**src/rtl/gbe_pkg.sv**
```systemverilog
// -----------------------------------------------------------------------------
// gbe_pkg
// Shared definitions for the 10GbE transmit packetizer: FSM state encoding,
// word / header field widths and the header-word builder.
// -----------------------------------------------------------------------------
package gbe_pkg;

  localparam int WORD_W     = 64;  // payload / transmit word width
  localparam int PKT_CNT_W  = 48;  // frame counter field in the header
  localparam int SRC_ID_W   = 16;  // source identifier field in the header
  localparam int OVF_CNT_W  = 16;  // overflow cycle counter width
  localparam int WORD_CNT_W = 11;  // payload word index, covers up to 1024 words

  typedef enum logic [1:0] {
    ST_IDLE,
    ST_HEADER,
    ST_PAYLOAD
  } state_t;

  // Header word layout: frame number in the upper bits, source id in the lower.
  function automatic logic [WORD_W-1:0] header_word(
    input logic [PKT_CNT_W-1:0] pkt,
    input logic [SRC_ID_W-1:0]  src
  );
    return {pkt, src};
  endfunction

endpackage

```
**src/rtl/gbe_tx_packetizer_if.sv**
```systemverilog
// -----------------------------------------------------------------------------
// gbe_tx_packetizer_if
// Bundles the upstream payload handshake and the 10GbE core transmit port.
//   in_valid / in_data / in_ready : upstream word stream (ready from packetizer)
//   tx_valid / tx_data / tx_end_of_frame : words toward the core
//   tx_afull / tx_overflow : core transmit buffer status
// Modports:
//   master : the packetizer side
//   slave  : the environment (upstream source + core)
// -----------------------------------------------------------------------------
interface gbe_tx_packetizer_if;
  import gbe_pkg::*;

  logic              in_valid;
  logic [WORD_W-1:0] in_data;
  logic              in_ready;
  logic              tx_valid;
  logic [WORD_W-1:0] tx_data;
  logic              tx_end_of_frame;
  logic              tx_afull;
  logic              tx_overflow;

  modport master (
    input  in_valid, in_data, tx_afull, tx_overflow,
    output in_ready, tx_valid, tx_data, tx_end_of_frame
  );

  modport slave (
    output in_valid, in_data, tx_afull, tx_overflow,
    input  in_ready, tx_valid, tx_data, tx_end_of_frame
  );

endinterface

```
**src/rtl/gbe_tx_packetizer.sv**
```systemverilog
// -----------------------------------------------------------------------------
// gbe_tx_packetizer
// Wraps PAYLOAD_WORDS upstream 64-bit words into a frame preceded by one
// header word {pkt_cnt, SRC_ID} and streams it to a 10GbE core transmit port.
// Ports:
//   clk, rst      : clock, synchronous active-high reset
//   en            : start a frame (looked at only while idle)
//   bus (master)  : upstream handshake + core transmit port
//   tx_dest_ip    : constant DEST_IP
//   tx_dest_port  : constant DEST_PORT
//   pkt_cnt       : frames fully emitted since reset (wraps)
//   ovf_cnt       : cycles with tx_overflow high (saturating)
//   ovf_flag      : sticky overflow indicator
// -----------------------------------------------------------------------------
import gbe_pkg::*;

module gbe_tx_packetizer #(
  parameter int          PAYLOAD_WORDS = 128,
  parameter logic [15:0] SRC_ID        = 16'h0000,
  parameter logic [31:0] DEST_IP       = 32'hC0A8050A,
  parameter logic [15:0] DEST_PORT     = 16'h2710
) (
  input  logic                  clk,
  input  logic                  rst,
  input  logic                  en,
  gbe_tx_packetizer_if.master   bus,
  output logic [31:0]           tx_dest_ip,
  output logic [15:0]           tx_dest_port,
  output logic [PKT_CNT_W-1:0]  pkt_cnt,
  output logic [OVF_CNT_W-1:0]  ovf_cnt,
  output logic                  ovf_flag
);

  localparam logic [WORD_CNT_W-1:0] LAST_IDX = WORD_CNT_W'(PAYLOAD_WORDS - 1);

  state_t                 state_q, state_d;
  logic [WORD_CNT_W-1:0]  word_cnt_q, word_cnt_d;
  logic [PKT_CNT_W-1:0]   pkt_cnt_q, pkt_cnt_d;
  logic [OVF_CNT_W-1:0]   ovf_cnt_q, ovf_cnt_d;
  logic                   ovf_flag_q, ovf_flag_d;
  logic                   tx_valid_q, tx_valid_d;
  logic                   tx_eof_q, tx_eof_d;
  logic [WORD_W-1:0]      tx_data_q, tx_data_d;
  logic                   in_ready_c;
  logic                   accept_c;

  // Gated with rst so upstream never sees a handshake while reset is applied.
  assign in_ready_c = (state_q == ST_PAYLOAD) && !bus.tx_afull && !rst;
  assign accept_c   = in_ready_c && bus.in_valid;

  always_comb begin
    state_d    = state_q;
    word_cnt_d = word_cnt_q;
    pkt_cnt_d  = pkt_cnt_q;
    tx_valid_d = 1'b0;
    tx_eof_d   = 1'b0;
    tx_data_d  = tx_data_q;   // data holds between valid words

    case (state_q)
      ST_IDLE: begin
        if (en) state_d = ST_HEADER;
      end
      ST_HEADER: begin
        if (!bus.tx_afull) begin
          tx_valid_d = 1'b1;
          tx_data_d  = header_word(pkt_cnt_q, SRC_ID);
          word_cnt_d = '0;
          state_d    = ST_PAYLOAD;
        end
      end
      ST_PAYLOAD: begin
        if (accept_c) begin
          tx_valid_d = 1'b1;
          tx_data_d  = bus.in_data;
          if (word_cnt_q == LAST_IDX) begin
            // Frame counter advances together with the end-of-frame word.
            tx_eof_d   = 1'b1;
            pkt_cnt_d  = pkt_cnt_q + 48'd1;
            word_cnt_d = '0;
            state_d    = ST_IDLE;
          end else begin
            word_cnt_d = word_cnt_q + 11'd1;
          end
        end
      end
      default: state_d = ST_IDLE;
    endcase

    ovf_cnt_d  = ovf_cnt_q;
    if (bus.tx_overflow && (ovf_cnt_q != '1)) ovf_cnt_d = ovf_cnt_q + 16'd1;
    ovf_flag_d = ovf_flag_q || bus.tx_overflow;
  end

  always_ff @(posedge clk) begin
    if (rst) begin
      state_q    <= ST_IDLE;
      word_cnt_q <= '0;
      pkt_cnt_q  <= '0;
      ovf_cnt_q  <= '0;
      ovf_flag_q <= 1'b0;
      tx_valid_q <= 1'b0;
      tx_eof_q   <= 1'b0;
      tx_data_q  <= '0;
    end else begin
      state_q    <= state_d;
      word_cnt_q <= word_cnt_d;
      pkt_cnt_q  <= pkt_cnt_d;
      ovf_cnt_q  <= ovf_cnt_d;
      ovf_flag_q <= ovf_flag_d;
      tx_valid_q <= tx_valid_d;
      tx_eof_q   <= tx_eof_d;
      tx_data_q  <= tx_data_d;
    end
  end

  assign bus.in_ready        = in_ready_c;
  assign bus.tx_valid        = tx_valid_q;
  assign bus.tx_data         = tx_data_q;
  assign bus.tx_end_of_frame = tx_eof_q;
  assign tx_dest_ip          = DEST_IP;
  assign tx_dest_port        = DEST_PORT;
  assign pkt_cnt             = pkt_cnt_q;
  assign ovf_cnt             = ovf_cnt_q;
  assign ovf_flag            = ovf_flag_q;

endmodule

```
**src/flat_wrapper.sv**
```systemverilog
// flat-port wrapper written by rule: the top's interface ports become plain ports
module gbe_tx_packetizer_flat 
#(
  parameter int          PAYLOAD_WORDS = 128,
  parameter logic [15:0] SRC_ID        = 16'h0000,
  parameter logic [31:0] DEST_IP       = 32'hC0A8050A,
  parameter logic [15:0] DEST_PORT     = 16'h2710
)
  (clk, rst, en, tx_dest_ip, tx_dest_port, pkt_cnt, ovf_cnt, ovf_flag, bus_in_valid, bus_in_data, bus_tx_afull, bus_tx_overflow, bus_in_ready, bus_tx_valid, bus_tx_data, bus_tx_end_of_frame);
  gbe_tx_packetizer_if bus_i ();
  input  logic clk;
  input  logic rst;
  input  logic en;
  output logic [31:0] tx_dest_ip;
  output logic [15:0] tx_dest_port;
  output logic [PKT_CNT_W-1:0] pkt_cnt;
  output logic [OVF_CNT_W-1:0] ovf_cnt;
  output logic ovf_flag;
  input wire logic [$bits(bus_i.in_valid)-1:0] bus_in_valid;
  input wire logic [$bits(bus_i.in_data)-1:0] bus_in_data;
  input wire logic [$bits(bus_i.tx_afull)-1:0] bus_tx_afull;
  input wire logic [$bits(bus_i.tx_overflow)-1:0] bus_tx_overflow;
  output wire logic [$bits(bus_i.in_ready)-1:0] bus_in_ready;
  output wire logic [$bits(bus_i.tx_valid)-1:0] bus_tx_valid;
  output wire logic [$bits(bus_i.tx_data)-1:0] bus_tx_data;
  output wire logic [$bits(bus_i.tx_end_of_frame)-1:0] bus_tx_end_of_frame;
  assign bus_i.in_valid = bus_in_valid;
  assign bus_i.in_data = bus_in_data;
  assign bus_i.tx_afull = bus_tx_afull;
  assign bus_i.tx_overflow = bus_tx_overflow;
  assign bus_in_ready = bus_i.in_ready;
  assign bus_tx_valid = bus_i.tx_valid;
  assign bus_tx_data = bus_i.tx_data;
  assign bus_tx_end_of_frame = bus_i.tx_end_of_frame;
  gbe_tx_packetizer #(.PAYLOAD_WORDS(PAYLOAD_WORDS), .SRC_ID(SRC_ID), .DEST_IP(DEST_IP), .DEST_PORT(DEST_PORT)) u_core (.clk(clk), .rst(rst), .en(en), .bus(bus_i), .tx_dest_ip(tx_dest_ip), .tx_dest_port(tx_dest_port), .pkt_cnt(pkt_cnt), .ovf_cnt(ovf_cnt), .ovf_flag(ovf_flag));
endmodule
```
**config.mk**
```make
export PLATFORM = asap7
export DESIGN_NAME = gbe_tx_packetizer_flat
export DESIGN_NICKNAME = d
export VERILOG_FILES = /design/src/rtl/gbe_pkg.sv /design/src/rtl/gbe_tx_packetizer_if.sv /design/src/rtl/gbe_tx_packetizer.sv /design/src/flat_wrapper.sv
export SDC_FILE = /design/constraint.sdc
export NUM_CORES = 1
export LEC_CHECK = 0
export BUFFER_PORTS_ARGS = -buffer_cell BUFx2_ASAP7_75t_R
export CAP_MARGIN = 20
export CORE_ASPECT_RATIO = 1.5
export CORE_MARGIN = 1
export CORE_UTILIZATION = 47
export CORNER = TC
export CTS_CLUSTER_DIAMETER = 30
export CTS_CLUSTER_SIZE = 16
export DETAILED_ROUTE_END_ITERATION = 12
export PLACE_DENSITY_LB_ADDON = 0.3
export SYNTH_ARGS = -nofsm -noshare
export SYNTH_HDL_FRONTEND = slang
export SYNTH_SLANG_ARGS = --single-unit
```
**constraint.sdc**
```tcl
# times in ps, capacitances in fF
create_clock -name clk -period 700 [get_ports clk]
set_clock_uncertainty 10 [all_clocks]
set_input_delay 140 -clock clk [delete_from_list [all_inputs] [get_ports clk]]
set_output_delay 140 -clock clk [all_outputs]
set_load 2 [all_outputs]
```
# Yosys cells after proc, flatten, opt, wreduce, memory -nomap -nowiden

Cells that the tools add are included.

RAM bits: 0
ROM bits: 0
Latch bits: 0
Word-level logic and storage cells: 50
Flip-flop bits (word level): 144
Memories kept: 0
Input port bits: 70

Shifts and indexed selects: 0
Eq/ne operators: 8
Order comparisons: 0
Add/sub/neg operators: 3
Divide/modulo/power cells: 0
Bitwise logic cells: 2
Multiply operators: 0
Reductions and logical operators: 13
Multiplexer cells: 16

Operator list:

| operator                                        | number |
|---|---|
| two-way mux 64 bit                              | 2 |
| case mux 64 bit (2 select lines)                | 1 |
| adder 48 x 1 -> 48 bit (second input constant)  | 1 |
| two-way mux 11 bit                              | 3 |
| case mux 11 bit (2 select lines)                | 1 |
| adder 16 x 1 -> 16 bit (second input constant)  | 1 |
| != test 16 bit (second input constant)          | 1 |
| adder 11 x 1 -> 11 bit (second input constant)  | 1 |
| == test 11 x 7 -> 1 bit (second input constant) | 1 |
| two-way mux 2 bit                               | 4 |
| != test 2 bit (second input constant)           | 3 |
| case mux 2 bit (3 select lines)                 | 1 |
| AND reduction 3 bit                             | 2 |
| logical AND 1 bit                               | 4 |
| AND reduction 4 bit                             | 1 |
| two-way mux 1 bit                               | 3 |
| OR reduction 3 bit                              | 1 |
| == test 2 x 1 -> 1 bit (second input constant)  | 1 |
| == test 2 bit (second input constant)           | 1 |
| zero test 1 bit                                 | 2 |
| zero test 2 bit                                 | 1 |
| != test 2 x 1 -> 1 bit (second input constant)  | 1 |
| NOT 1 bit                                       | 2 |
| case mux 1 bit (2 select lines)                 | 1 |
| other kinds (2)                                 | 2 |

# Logic depth before layout (Yosys ltp)

Gate-level depths: netlist of run 1.

Depth in word-level cells: 6
Gate-level depth with buffers: 7
Mapped depth without buffers: 6

# Worst setup path after synthesis of run 1

OpenSTA, ideal clock, no wires.

Kind: input -> output
From: in rst
To: out bus_in_ready
Data arrival time: 313.1 ps
Stages on the path: 5
Setup slack: 236.9 ps
Buffers on the path: 3
Required time: 550.0 ps
Cell sequence: BUFx2 -> OR4x1 -> INVx1 -> BUFx2 -> BUFx2

Longest elaborated chain between the ends: 2

Ends and longest elaborated chain:

| element           | line                    | source |
|---|---|---|
| start, declared   | flat_wrapper.sv:12      | `input logic rst;` |
| zero test 1 bit   | gbe_tx_packetizer.sv:48 | `assign in_ready_c = (state_q == ST_PAYLOAD) && !bus.tx_afull && !rst;` |
| logical AND 1 bit | gbe_tx_packetizer.sv:48 |  |
| end, declared     | flat_wrapper.sv:23      | `output wire logic [$bits(bus_i.in_ready)-1:0] bus_in_ready;` |

No other way between the ends.

# Worst setup path after layout of run 1

From: reg u_core.state_q[0]
To: out bus_in_ready

Longest elaborated chain between the ends: 3

Ends and longest elaborated chain:

| element                         | line                     | source |
|---|---|---|
| start, declared                 | gbe_tx_packetizer.sv:36  | `state_t state_q, state_d;` |
| start signal, assigned          | gbe_tx_packetizer.sv:105 | `state_q <= state_d;` |
| == test 2 bit                   | gbe_tx_packetizer.sv:48  |  |
| logical AND 1 bit (2 in series) | gbe_tx_packetizer.sv:48  |  |

No other way between the ends.

==> results of run 1 <==
[path summary, 6_finish.rpt]
check / slack [ps] / endpoint / depth (start not counted) / from
worst max-delay path: 207 / bus_in_ready / 4 / u_core.state_q[0]$_SDFFE_PP0P_
worst min-delay path: 46 / u_core.word_cnt_q[9]$_SDFFE_PP0P_ / 1 / u_core.word_cnt_q[9]$_SDFFE_PP0P_
worst max register to register: 286 / u_core.pkt_cnt[47]$_SDFFE_PP0P_ / 7 / u_core.state_q[0]$_SDFFE_PP0P_
worst min register to register: 46 / u_core.word_cnt_q[9]$_SDFFE_PP0P_ / 1 / u_core.word_cnt_q[9]$_SDFFE_PP0P_
[final cells by class]
cell class                 instances  area (um2)  area share [%]
inverter                         150        6.59            4.88
multi-input combinational        552        57.8            42.8
tap                              140        4.08            3.02
clock inverter                     9       0.933           0.691
clock buffer                      23        5.44            4.03
sequential                       144        42.0            31.1
timing repair buffer             211        16.1            11.9
tie                               48        2.10            1.55
[report_power, final]
group | switching [mW] | internal [mW] | total (mW)
Combinational | 0.0186 | 0.0113 | 0.0299
Clock | 0.110 | 0.173 | 0.284
Sequential | 0.00107 | 0.246 | 0.247
Total | 0.130 | 0.430 | 0.560
[sequential cells by signal, indices dropped and copies added, names as in the netlist]
name                        flops
u_core.bus.tx_data             64
u_core.bus.tx_end_of_frame      1
u_core.bus.tx_valid             1
u_core.ovf_cnt                 16
u_core.ovf_flag                 1
u_core.pkt_cnt                 48
u_core.state_q                  2
u_core.word_cnt_q              11
[logic make-up (layout without fill, tap and decap cells)]
logic type	Yosys count	after routing	synth area share, %
xor gates and xnor gates	13	13	1.82
DFF	144	144	36.6
AOI/OAI and AO/OA	192	192	19.6
buffers and inverters	261	393	13.0
and+or+nand+nor	347	347	28.9
other	2	48	0.0762
[through the flow]
stage,cell area (um2),cells,util [%],hold slack [ps]
floorplan,117,1005,-,44.4
global placement,128,1243,53.4,46.1
detailed placement,128,1243,53.4,46.5
CTS,134,1275,56.0,46.5
global route,135,1277,56.3,48.1
finish,135,1277,56.3,46.5
[synth_stat cells (5+ instances only)]
master    instances
OR2x2            21
OAI21x1          22
XNOR2x2          11
OR5x1            18
AND3x2           10
AND5x1            7
OR3x1            49
INVx1           150
NAND2x1           7
OA21x2           59
DFFHQNx1        144
AO32x1           48
NOR2x1           23
AND2x2           34
OR4x1            43
OA31x2            5
BUFx2           104
AO21x1           35
AO31x2           12
NOR3x1           10
AOI21x1           5
AND3x1          110
AND4x1            7
[cell usage in the layout, fill, tap and decap left out, types with 3 or more instances in the layout]
cell        n
OA31x2      5
OR3x1      49
TIELOx1    34
AND3x1    110
OR2x2      21
AO32x1     48
TIEHIx1    14
OA211x2     4
BUFx10     17
INVx5       5
INVx1     149
DFFHQNx1  144
NOR3x1     10
BUFx24      4
OA21x2     59
XNOR2x2    11
NOR2x1     23
AOI21x1     5
NAND3x1     3
AO21x1     35
OAI21x1    22
AO31x2     12
AND4x1      7
OR4x1      43
BUFx3       6
OR5x1      18
AND3x2     10
AND5x1      7
INVx6       3
AND2x2     34
BUFx2     201
NAND2x1     7
[layer usage]
metal  global-route usage [%]  share of wire, %  routed length (um)  up-vias
M7                          0                 0                   0        -
M6                          0                 0                   0        0
M5                       4.28               5.3                 152        0
M4                       3.67               8.9                 256      178
M3                       24.0                53                1520      626
M2                       20.9                33                 937     4902
M1                          -                 -                   -     3584
==> impl_metrics.tcl, run 1 <==
set metrics [dict create \
    netlist_area_um2 115 \
    first_global_vias 8567 \
    area_growth_pct 17.7 \
    grt_pass1_wl_um 4330 \
    rsz0062_at_grt "false" \
    htree_levels 4 \
    grtUsageTotal_pct 10.9 \
    drt-pass1-iter-count 4 \
    path_buf_inv 3 \
    leakagePower_nw 132 \
    dp_hpwl_um 2090 \
    grt_max_degree 94 \
    core-area_um2 240 \
    setup_slack_ps 207 \
    drcViolationCount 0 \
    vias 9290 \
    report.final.hold_viol_count 0 \
    synth_ff_type "DFFHQNx1" \
    fmax_mhz 2030 \
    crit_top_cell "INVx1" \
    synthArstFlopShare_pct 0 \
    powerDensity_nw_per_um2 4150 \
    die_w_um 14.8 \
    wl_per_cell_um 2.25 \
    slew-limit-headroom_pct 35.2 \
    io-pin-count 250 \
    postSynthCellCount 959 \
    cp_slowest_stage_delay_ps 70 \
    hold_buffers 0 \
    wl_um 2870 \
    fin_nets 1194 \
    cts_buffers 17 \
    critPathSlowestCell "DFFHQNx1" \
    arrival_ps 343 \
    ys_types 35 \
    cts_tree "built" \
    post-synth-top-area-fraction_pct 36.6 \
    final_layout_size_suffix_gt1_share_pct 35.8 \
    initialDrtViolationCount 181 \
    syn_avg_cell_area_um2 0.120 \
    ys_warn_count 1 \
    die-height_um 21.1 \
    yosysSeqAreaShare_pct 36.6 \
    cts.sinks 144 \
    critical_path_required_ps 550 \
    gp_congestion 0.582 \
    cp-start-kind "flip-flop" \
    cap_violations 0 \
    end_kind "output pin" \
    cts_repair_resize_count 0 \
    antenna_cells 0 \
    setup_viol 0 \
    floorplan.initialDensity_pct 47.9 \
    die_area_um2 312 \
    crit_chain "INVx1 -> OR4x1 -> INVx1 -> BUFx2" \
    clk_latency_ps 87 \
    ant_nets 0 \
    synth-seq-cells 144 \
    rows 70 \
    gr-total-overflow 0 \
    port_buffers 201 \
    drv_slew 0 \
    synth_top_cell_by_area "DFFHQNx1" \
    run_status "complete, no violations" \
    clock-root-buffer "BUFx4" \
    pre_cts_slack_ps 199 \
    worst_pin_slew_ps 207 \
    irDropWorstVdd_uv 2210 \
    clk_pin_slew_ps 18 \
    viasPerCell 7.27 \
    cts_buffer_depth 2 \
    path_max_fanout 20 \
    p_total_mw 0.560 \
    worstHoldPathType "flip-flop to flip-flop" \
    crit_family "buffers and inverters" \
    fin_crit_sh_pct 70.5 \
    fin_tns_setup_ps 0 \
    critPathKind "flip-flop to output pin" \
    period_needed_ps 493 \
    cts_setup_buffers 0 \
    nFillCells 1365 \
    synthTopCellsByArea "DFFHQNx1 37%, AND3x1 8.4%, BUFx2 6.6%" \
]
Power figures use the tool's default switching activity.
==> inputs of run 2 (changes only) <==
- clock period: 700 -> 500 ps (I/O delays scaled with it)
==> impl_metrics.tcl, run 2 (synthesis gave the netlist of run 1 again) <==
set metrics [dict create \
    core-area_um2 240 \
    end_kind "output pin" \
    io-pin-count 250 \
    grtUsageTotal_pct 11.0 \
    critPathSlowestCell "DFFHQNx1" \
    p_sw_share_pct 22.1 \
    switchingPower_mw 0.173 \
    setup_viol 0 \
    cts_setup_buffers 0 \
    whs_ps 29.5 \
    rsz0062_at_grt "false" \
    clock-root-buffer "BUFx4" \
    clk_latency_ps 86 \
    seq_power_share_pct 44.3 \
    initialDrtViolationCount 257 \
    ff2ff_setup_slack_ps 138 \
    path_max_fanout 17 \
    cp-start-kind "flip-flop" \
    final_cell_mix "202 x BUFx2, 149 x INVx1, 144 x DFFHQNx1" \
    wl_per_cell_um 2.26 \
    drv_slew 0 \
    report.final.hold_viol_count 0 \
    grt_max_degree 74 \
    fmax_mhz 2300 \
    largest_reg_flops 64 \
    die_w_um 14.8 \
    vias 9256 \
    cap_violations 0 \
    rows 70 \
    area_growth_pct 17.4 \
    powerDensity_nw_per_um2 5790 \
    cts_buffer_depth 2 \
    worst_pin_slew_ps 149 \
    drcViolationCount 0 \
    cts_buffers 17 \
    pwr-share-clk_pct 50.5 \
    critical_path_required_ps 390 \
    cts_repair_resize_count 0 \
    fin_nets 1196 \
    fin_tns_setup_ps 0 \
    arrival_ps 325 \
    viasPerCell 7.24 \
    cp_slowest_stage_delay_ps 69 \
    period_needed_ps 435 \
    crit_chain "INVx1 -> OR4x1 -> INVx1 -> BUFx3 -> BUFx2" \
    slew-limit-headroom_pct 53.4 \
    cts.sinks 144 \
    grt_pass1_wl_um 4380 \
    nFillCells 1358 \
    die_area_um2 312 \
    drt-pass1-iter-count 4 \
    gr-total-overflow 0 \
    first_global_vias 8686 \
    fin_crit_sh_pct 87.1 \
    layout.cells.most_common "BUFx2" \
    worstHoldPathType "primary input to flip-flop" \
    leakagePower_nw 132 \
    antenna_cells 0 \
    port_buffers 201 \
    dp_hpwl_um 2160 \
    run_status "complete, no violations" \
    internal-power_mw 0.608 \
    final_layout_size_suffix_gt1_share_pct 35.9 \
    clk_pin_slew_ps 17 \
    ant_nets 0 \
    hold_buffers 0 \
    cts_tree "built" \
    critPathKind "flip-flop to output pin" \
    floorplan.initialDensity_pct 47.9 \
    crit_top_cell "INVx1" \
    irDropWorstVdd_uv 2500 \
    power_frac_comb_pct 5.2 \
    die-height_um 21.1 \
    gp_congestion 0.582 \
    htree_levels 4 \
    wl_um 2890 \
]
==> run 2: cell count changes in the layout (fill, tap and decap cells not counted) <==
cell | previous run | this run
BUFx10 | 17 | 19
BUFx16f | 2 | 0
INVx5 | 5 | 2
BUFx6f | 2 | 1
BUFx3 | 6 | 10
BUFx2 | 201 | 202
INVx3 | 2 | 5
INVx6 | 3 | 1
==> run 2: path summary, 6_finish.rpt <==
path,start,end,depth (start not counted)
max reg2reg,u_core.state_q[0]$_SDFFE_PP0P_,u_core.word_cnt_q[9]$_SDFFE_PP0P_,6
min,bus_tx_overflow,u_core.ovf_flag$_SDFF_PP0_,2
min reg2reg,u_core.word_cnt_q[9]$_SDFFE_PP0P_,u_core.word_cnt_q[9]$_SDFFE_PP0P_,1
max,u_core.state_q[0]$_SDFFE_PP0P_,bus_in_ready,5
==> run 2: power groups by stage <==
stage                     clock network, mW  logic (mW)  registers (mW)
after global routing                  0.409      0.0430           0.346
after CTS                             0.397      0.0405           0.346
after global placement                    0      0.0405           0.358
after floorplan                           0      0.0337           0.357
after detailed placement                  0      0.0404           0.358
final                                 0.394      0.0407           0.346
==> run 2: per-layer routing <==
metal | wire [um] | track usage, % | part of all wire [%]
M7 | 0 | 0 | 0
M6 | 0 | 0 | 0
M5 | 155 | 4.14 | 5.4
M4 | 285 | 4.05 | 9.9
M3 | 1530 | 24.3 | 53
M2 | 913 | 21.0 | 32
==> run 2: cell type report <==
class / count / area (um2) / share of cell area, %
tap: 140 / 4.08 / 3.03
clock buffer: 25 / 5.72 / 4.24
inverter: 150 / 6.59 / 4.89
multi-input combinational: 552 / 57.8 / 42.9
timing repair buffer: 213 / 15.9 / 11.8
tie: 48 / 2.10 / 1.56
clock inverter: 7 / 0.612 / 0.454
sequential: 144 / 42.0 / 31.2
==> run 2: worst max-delay path, delay by kind of cell (launching register included) <==
| family | cells | cell delay (ps) |
|---|---|---|
| buffers and inverters | 4 | 123 |
| DFF | 1 | 69 |
| and+or+nand+nor | 1 | 47 |
==> run 2: stage by stage <==
stage	total power, mW	cells	cell area [um2]	setup WS, ps	util, %
floorplan	0.391	1005	117	117	-
global placement	0.398	1247	128	86.6	53.6
detailed placement	0.398	1247	128	82.2	53.6
CTS	0.784	1279	135	63.4	56.2
global route	0.797	1279	135	50.9	56.2
finish	0.781	1279	135	64.5	56.2
==> inputs of run 3 (changes only) <==
--- a/config.mk
+++ b/config.mk
@@ -16,2 +16,3 @@
 export DETAILED_ROUTE_END_ITERATION = 12
+export HOLD_SLACK_MARGIN = 6.0
 export PLACE_DENSITY_LB_ADDON = 0.3
==> constraint.sdc (replaced) <==
# times in ps, capacitances in fF
create_clock -name clk -period 500 [get_ports clk]
set_clock_uncertainty 10 [all_clocks]
set_input_delay 75 -clock clk [delete_from_list [all_inputs] [get_ports clk]]
set_output_delay 75 -clock clk [all_outputs]
set_load 2 [all_outputs]
==> impl_metrics.tcl, run 3 (synthesis gave the netlist of run 1 again) <==
set metrics [dict create \
    run_status "complete, no violations" \
    irDropWorstVdd_uv 2340 \
    die-height_um 21.1 \
    ff2ff_setup_slack_ps 139 \
    gr-total-overflow 0 \
    drv_slew 0 \
    critPathKind "flip-flop to output pin" \
    hold_buffers 1 \
    pre_cts_slack_ps 95.5 \
    clock-root-buffer "BUFx4" \
    cts.sinks 144 \
    r2r-end "u_core.pkt_cnt[35]$_SDFFE_PP0P_" \
    vias 9397 \
    htree_levels 4 \
    end_kind "output pin" \
    layout.cells.most_common "BUFx2" \
    powerDensity_nw_per_um2 6120 \
    wl_per_cell_um 2.28 \
    wl_m3_um 1550 \
    cp-start-kind "flip-flop" \
    clk_latency_ps 87 \
    cap_violations 0 \
    port_buffers 201 \
    critical_path_required_ps 415 \
    cts_tree "built" \
    routed-wl-m4_um 299 \
    hold_depth 2 \
    io-pin-count 250 \
    path_max_fanout 20 \
    cts_buffers 17 \
    power_frac_comb_pct 4.9 \
    reg2reg_depth 5 \
    area_growth_pct 18.2 \
    worstHoldPathType "primary input to flip-flop" \
    die_area_um2 312 \
    place_inst 1246 \
    cts_repair_resize_count 0 \
    wl_um 2910 \
    switchingPower_mw 0.173 \
    internal-power_mw 0.657 \
    final_cells 1279 \
    cp_slowest_stage_delay_ps 68 \
    slew-limit-headroom_pct 59.7 \
    grt_pass1_wl_um 4370 \
    initialDrtViolationCount 195 \
    seqCellArea_um2 42.0 \
    die_w_um 14.8 \
    viasPerCell 7.35 \
    whs_ps 10.4 \
    multiInputGateArea_um2 57.8 \
    worstHoldStart "rst" \
    floorplan.initialDensity_pct 47.9 \
    dp_hpwl_um 2160 \
    postLayoutCoreUtil_pct 56.6 \
    drt-pass1-iter-count 4 \
    period_needed_ps 406 \
    leakagePower_nw 134 \
    design_area_um2 136 \
    seq_power_share_pct 41.7 \
    largest_reg_flops 64 \
    worst_pin_slew_ps 129 \
    crit_chain "INVx1 -> OR4x1 -> INVx1 -> BUFx3 -> BUFx2" \
    arrival_ps 321 \
    fin_tns_setup_ps 0 \
    hold_end "u_core.ovf_cnt[7]$_SDFFE_PP0P_" \
    crit_top_cell "INVx1" \
    fin_crit_sh_pct 81.1 \
    core-area_um2 240 \
    nFillCells 1334 \
    p_total_mw 0.830 \
    fmax_mhz 2460 \
    r2r_start "u_core.word_cnt_q[7]$_SDFFE_PP0P_" \
    antenna_cells 0 \
    setup_slack_ps 94.3 \
    p_sw_share_pct 20.8 \
    dpl_cell_area_um2 128 \
    final_layout_size_suffix_gt1_share_pct 35.9 \
    rows 70 \
    cts_buffer_depth 2 \
    cts_setup_buffers 0 \
    grt_max_degree 54 \
    final_cell_mix "203 x BUFx2, 149 x INVx1, 144 x DFFHQNx1" \
    grtUsageTotal_pct 11.0 \
    wl_m2_um 916 \
    pwr-share-clk_pct 53.4 \
    critPathSlowestCell "DFFHQNx1" \
    report.final.hold_viol_count 0 \
    ant_nets 0 \
    setup_viol 0 \
    fin_nets 1196 \
    clk_pin_slew_ps 17 \
    gp_congestion 0.572 \
    first_global_vias 8710 \
    drcViolationCount 0 \
    rsz0062_at_grt "false" \
]
-- run 3: cell type report --
class / count / area share (%)
clock inverters: 5 / 0.301
flip-flops and latches: 144 / 30.9
multi-input cells: 552 / 42.6
well taps: 140 / 3.01
repair buffers: 213 / 11.7
tie cells: 48 / 1.55
inverters: 150 / 4.86
clock buffers: 27 / 5.03
-- run 3: per-layer routing --
metal	vias up	track usage, %	share of wire, %
M1	3588	-	-
M2	4949	20.8	31
M3	665	24.4	53
M4	195	3.82	10
M5	0	4.19	5.1
M6	0	0	0
M7	-	0	0
-- run 3: power groups by stage --
stage          registers [mW]  clock network, mW  logic (mW)
2_1_floorplan           0.357                  0      0.0337
3_3_place_gp            0.358                  0      0.0401
3_5_place_dp            0.358                  0      0.0400
4_1_cts                 0.346              0.446      0.0403
5_1_grt                 0.346              0.455      0.0427
6_report                0.346              0.443      0.0405
-- run 3: critical path, delay by kind of cell, from the launching register on --
kind                   cells  cell delay (ps)
buffers and inverters      4              113
DFF                        1               68
and+or+nand+nor            1               48
-- run 3: worst max path at each step --
| stage | end | start | depth (start not counted) | slack (ps) |
|---|---|---|---|---|
| finish | bus_in_ready | u_core.state_q[0]$_SDFFE_PP0P_ | 5 | 94 |
| floorplan | bus_in_ready | rst | 5 | 167 |
| global placement | u_core.pkt_cnt[42]$_SDFFE_PP0P_ | bus_in_valid | 7 | 97 |
| CTS | bus_in_ready | u_core.state_q[0]$_SDFFE_PP0P_ | 5 | 94 |
| global route | bus_in_ready | u_core.state_q[0]$_SDFFE_PP0P_ | 5 | 84 |
| detailed placement | u_core.pkt_cnt[42]$_SDFFE_PP0P_ | bus_in_valid | 7 | 96 |
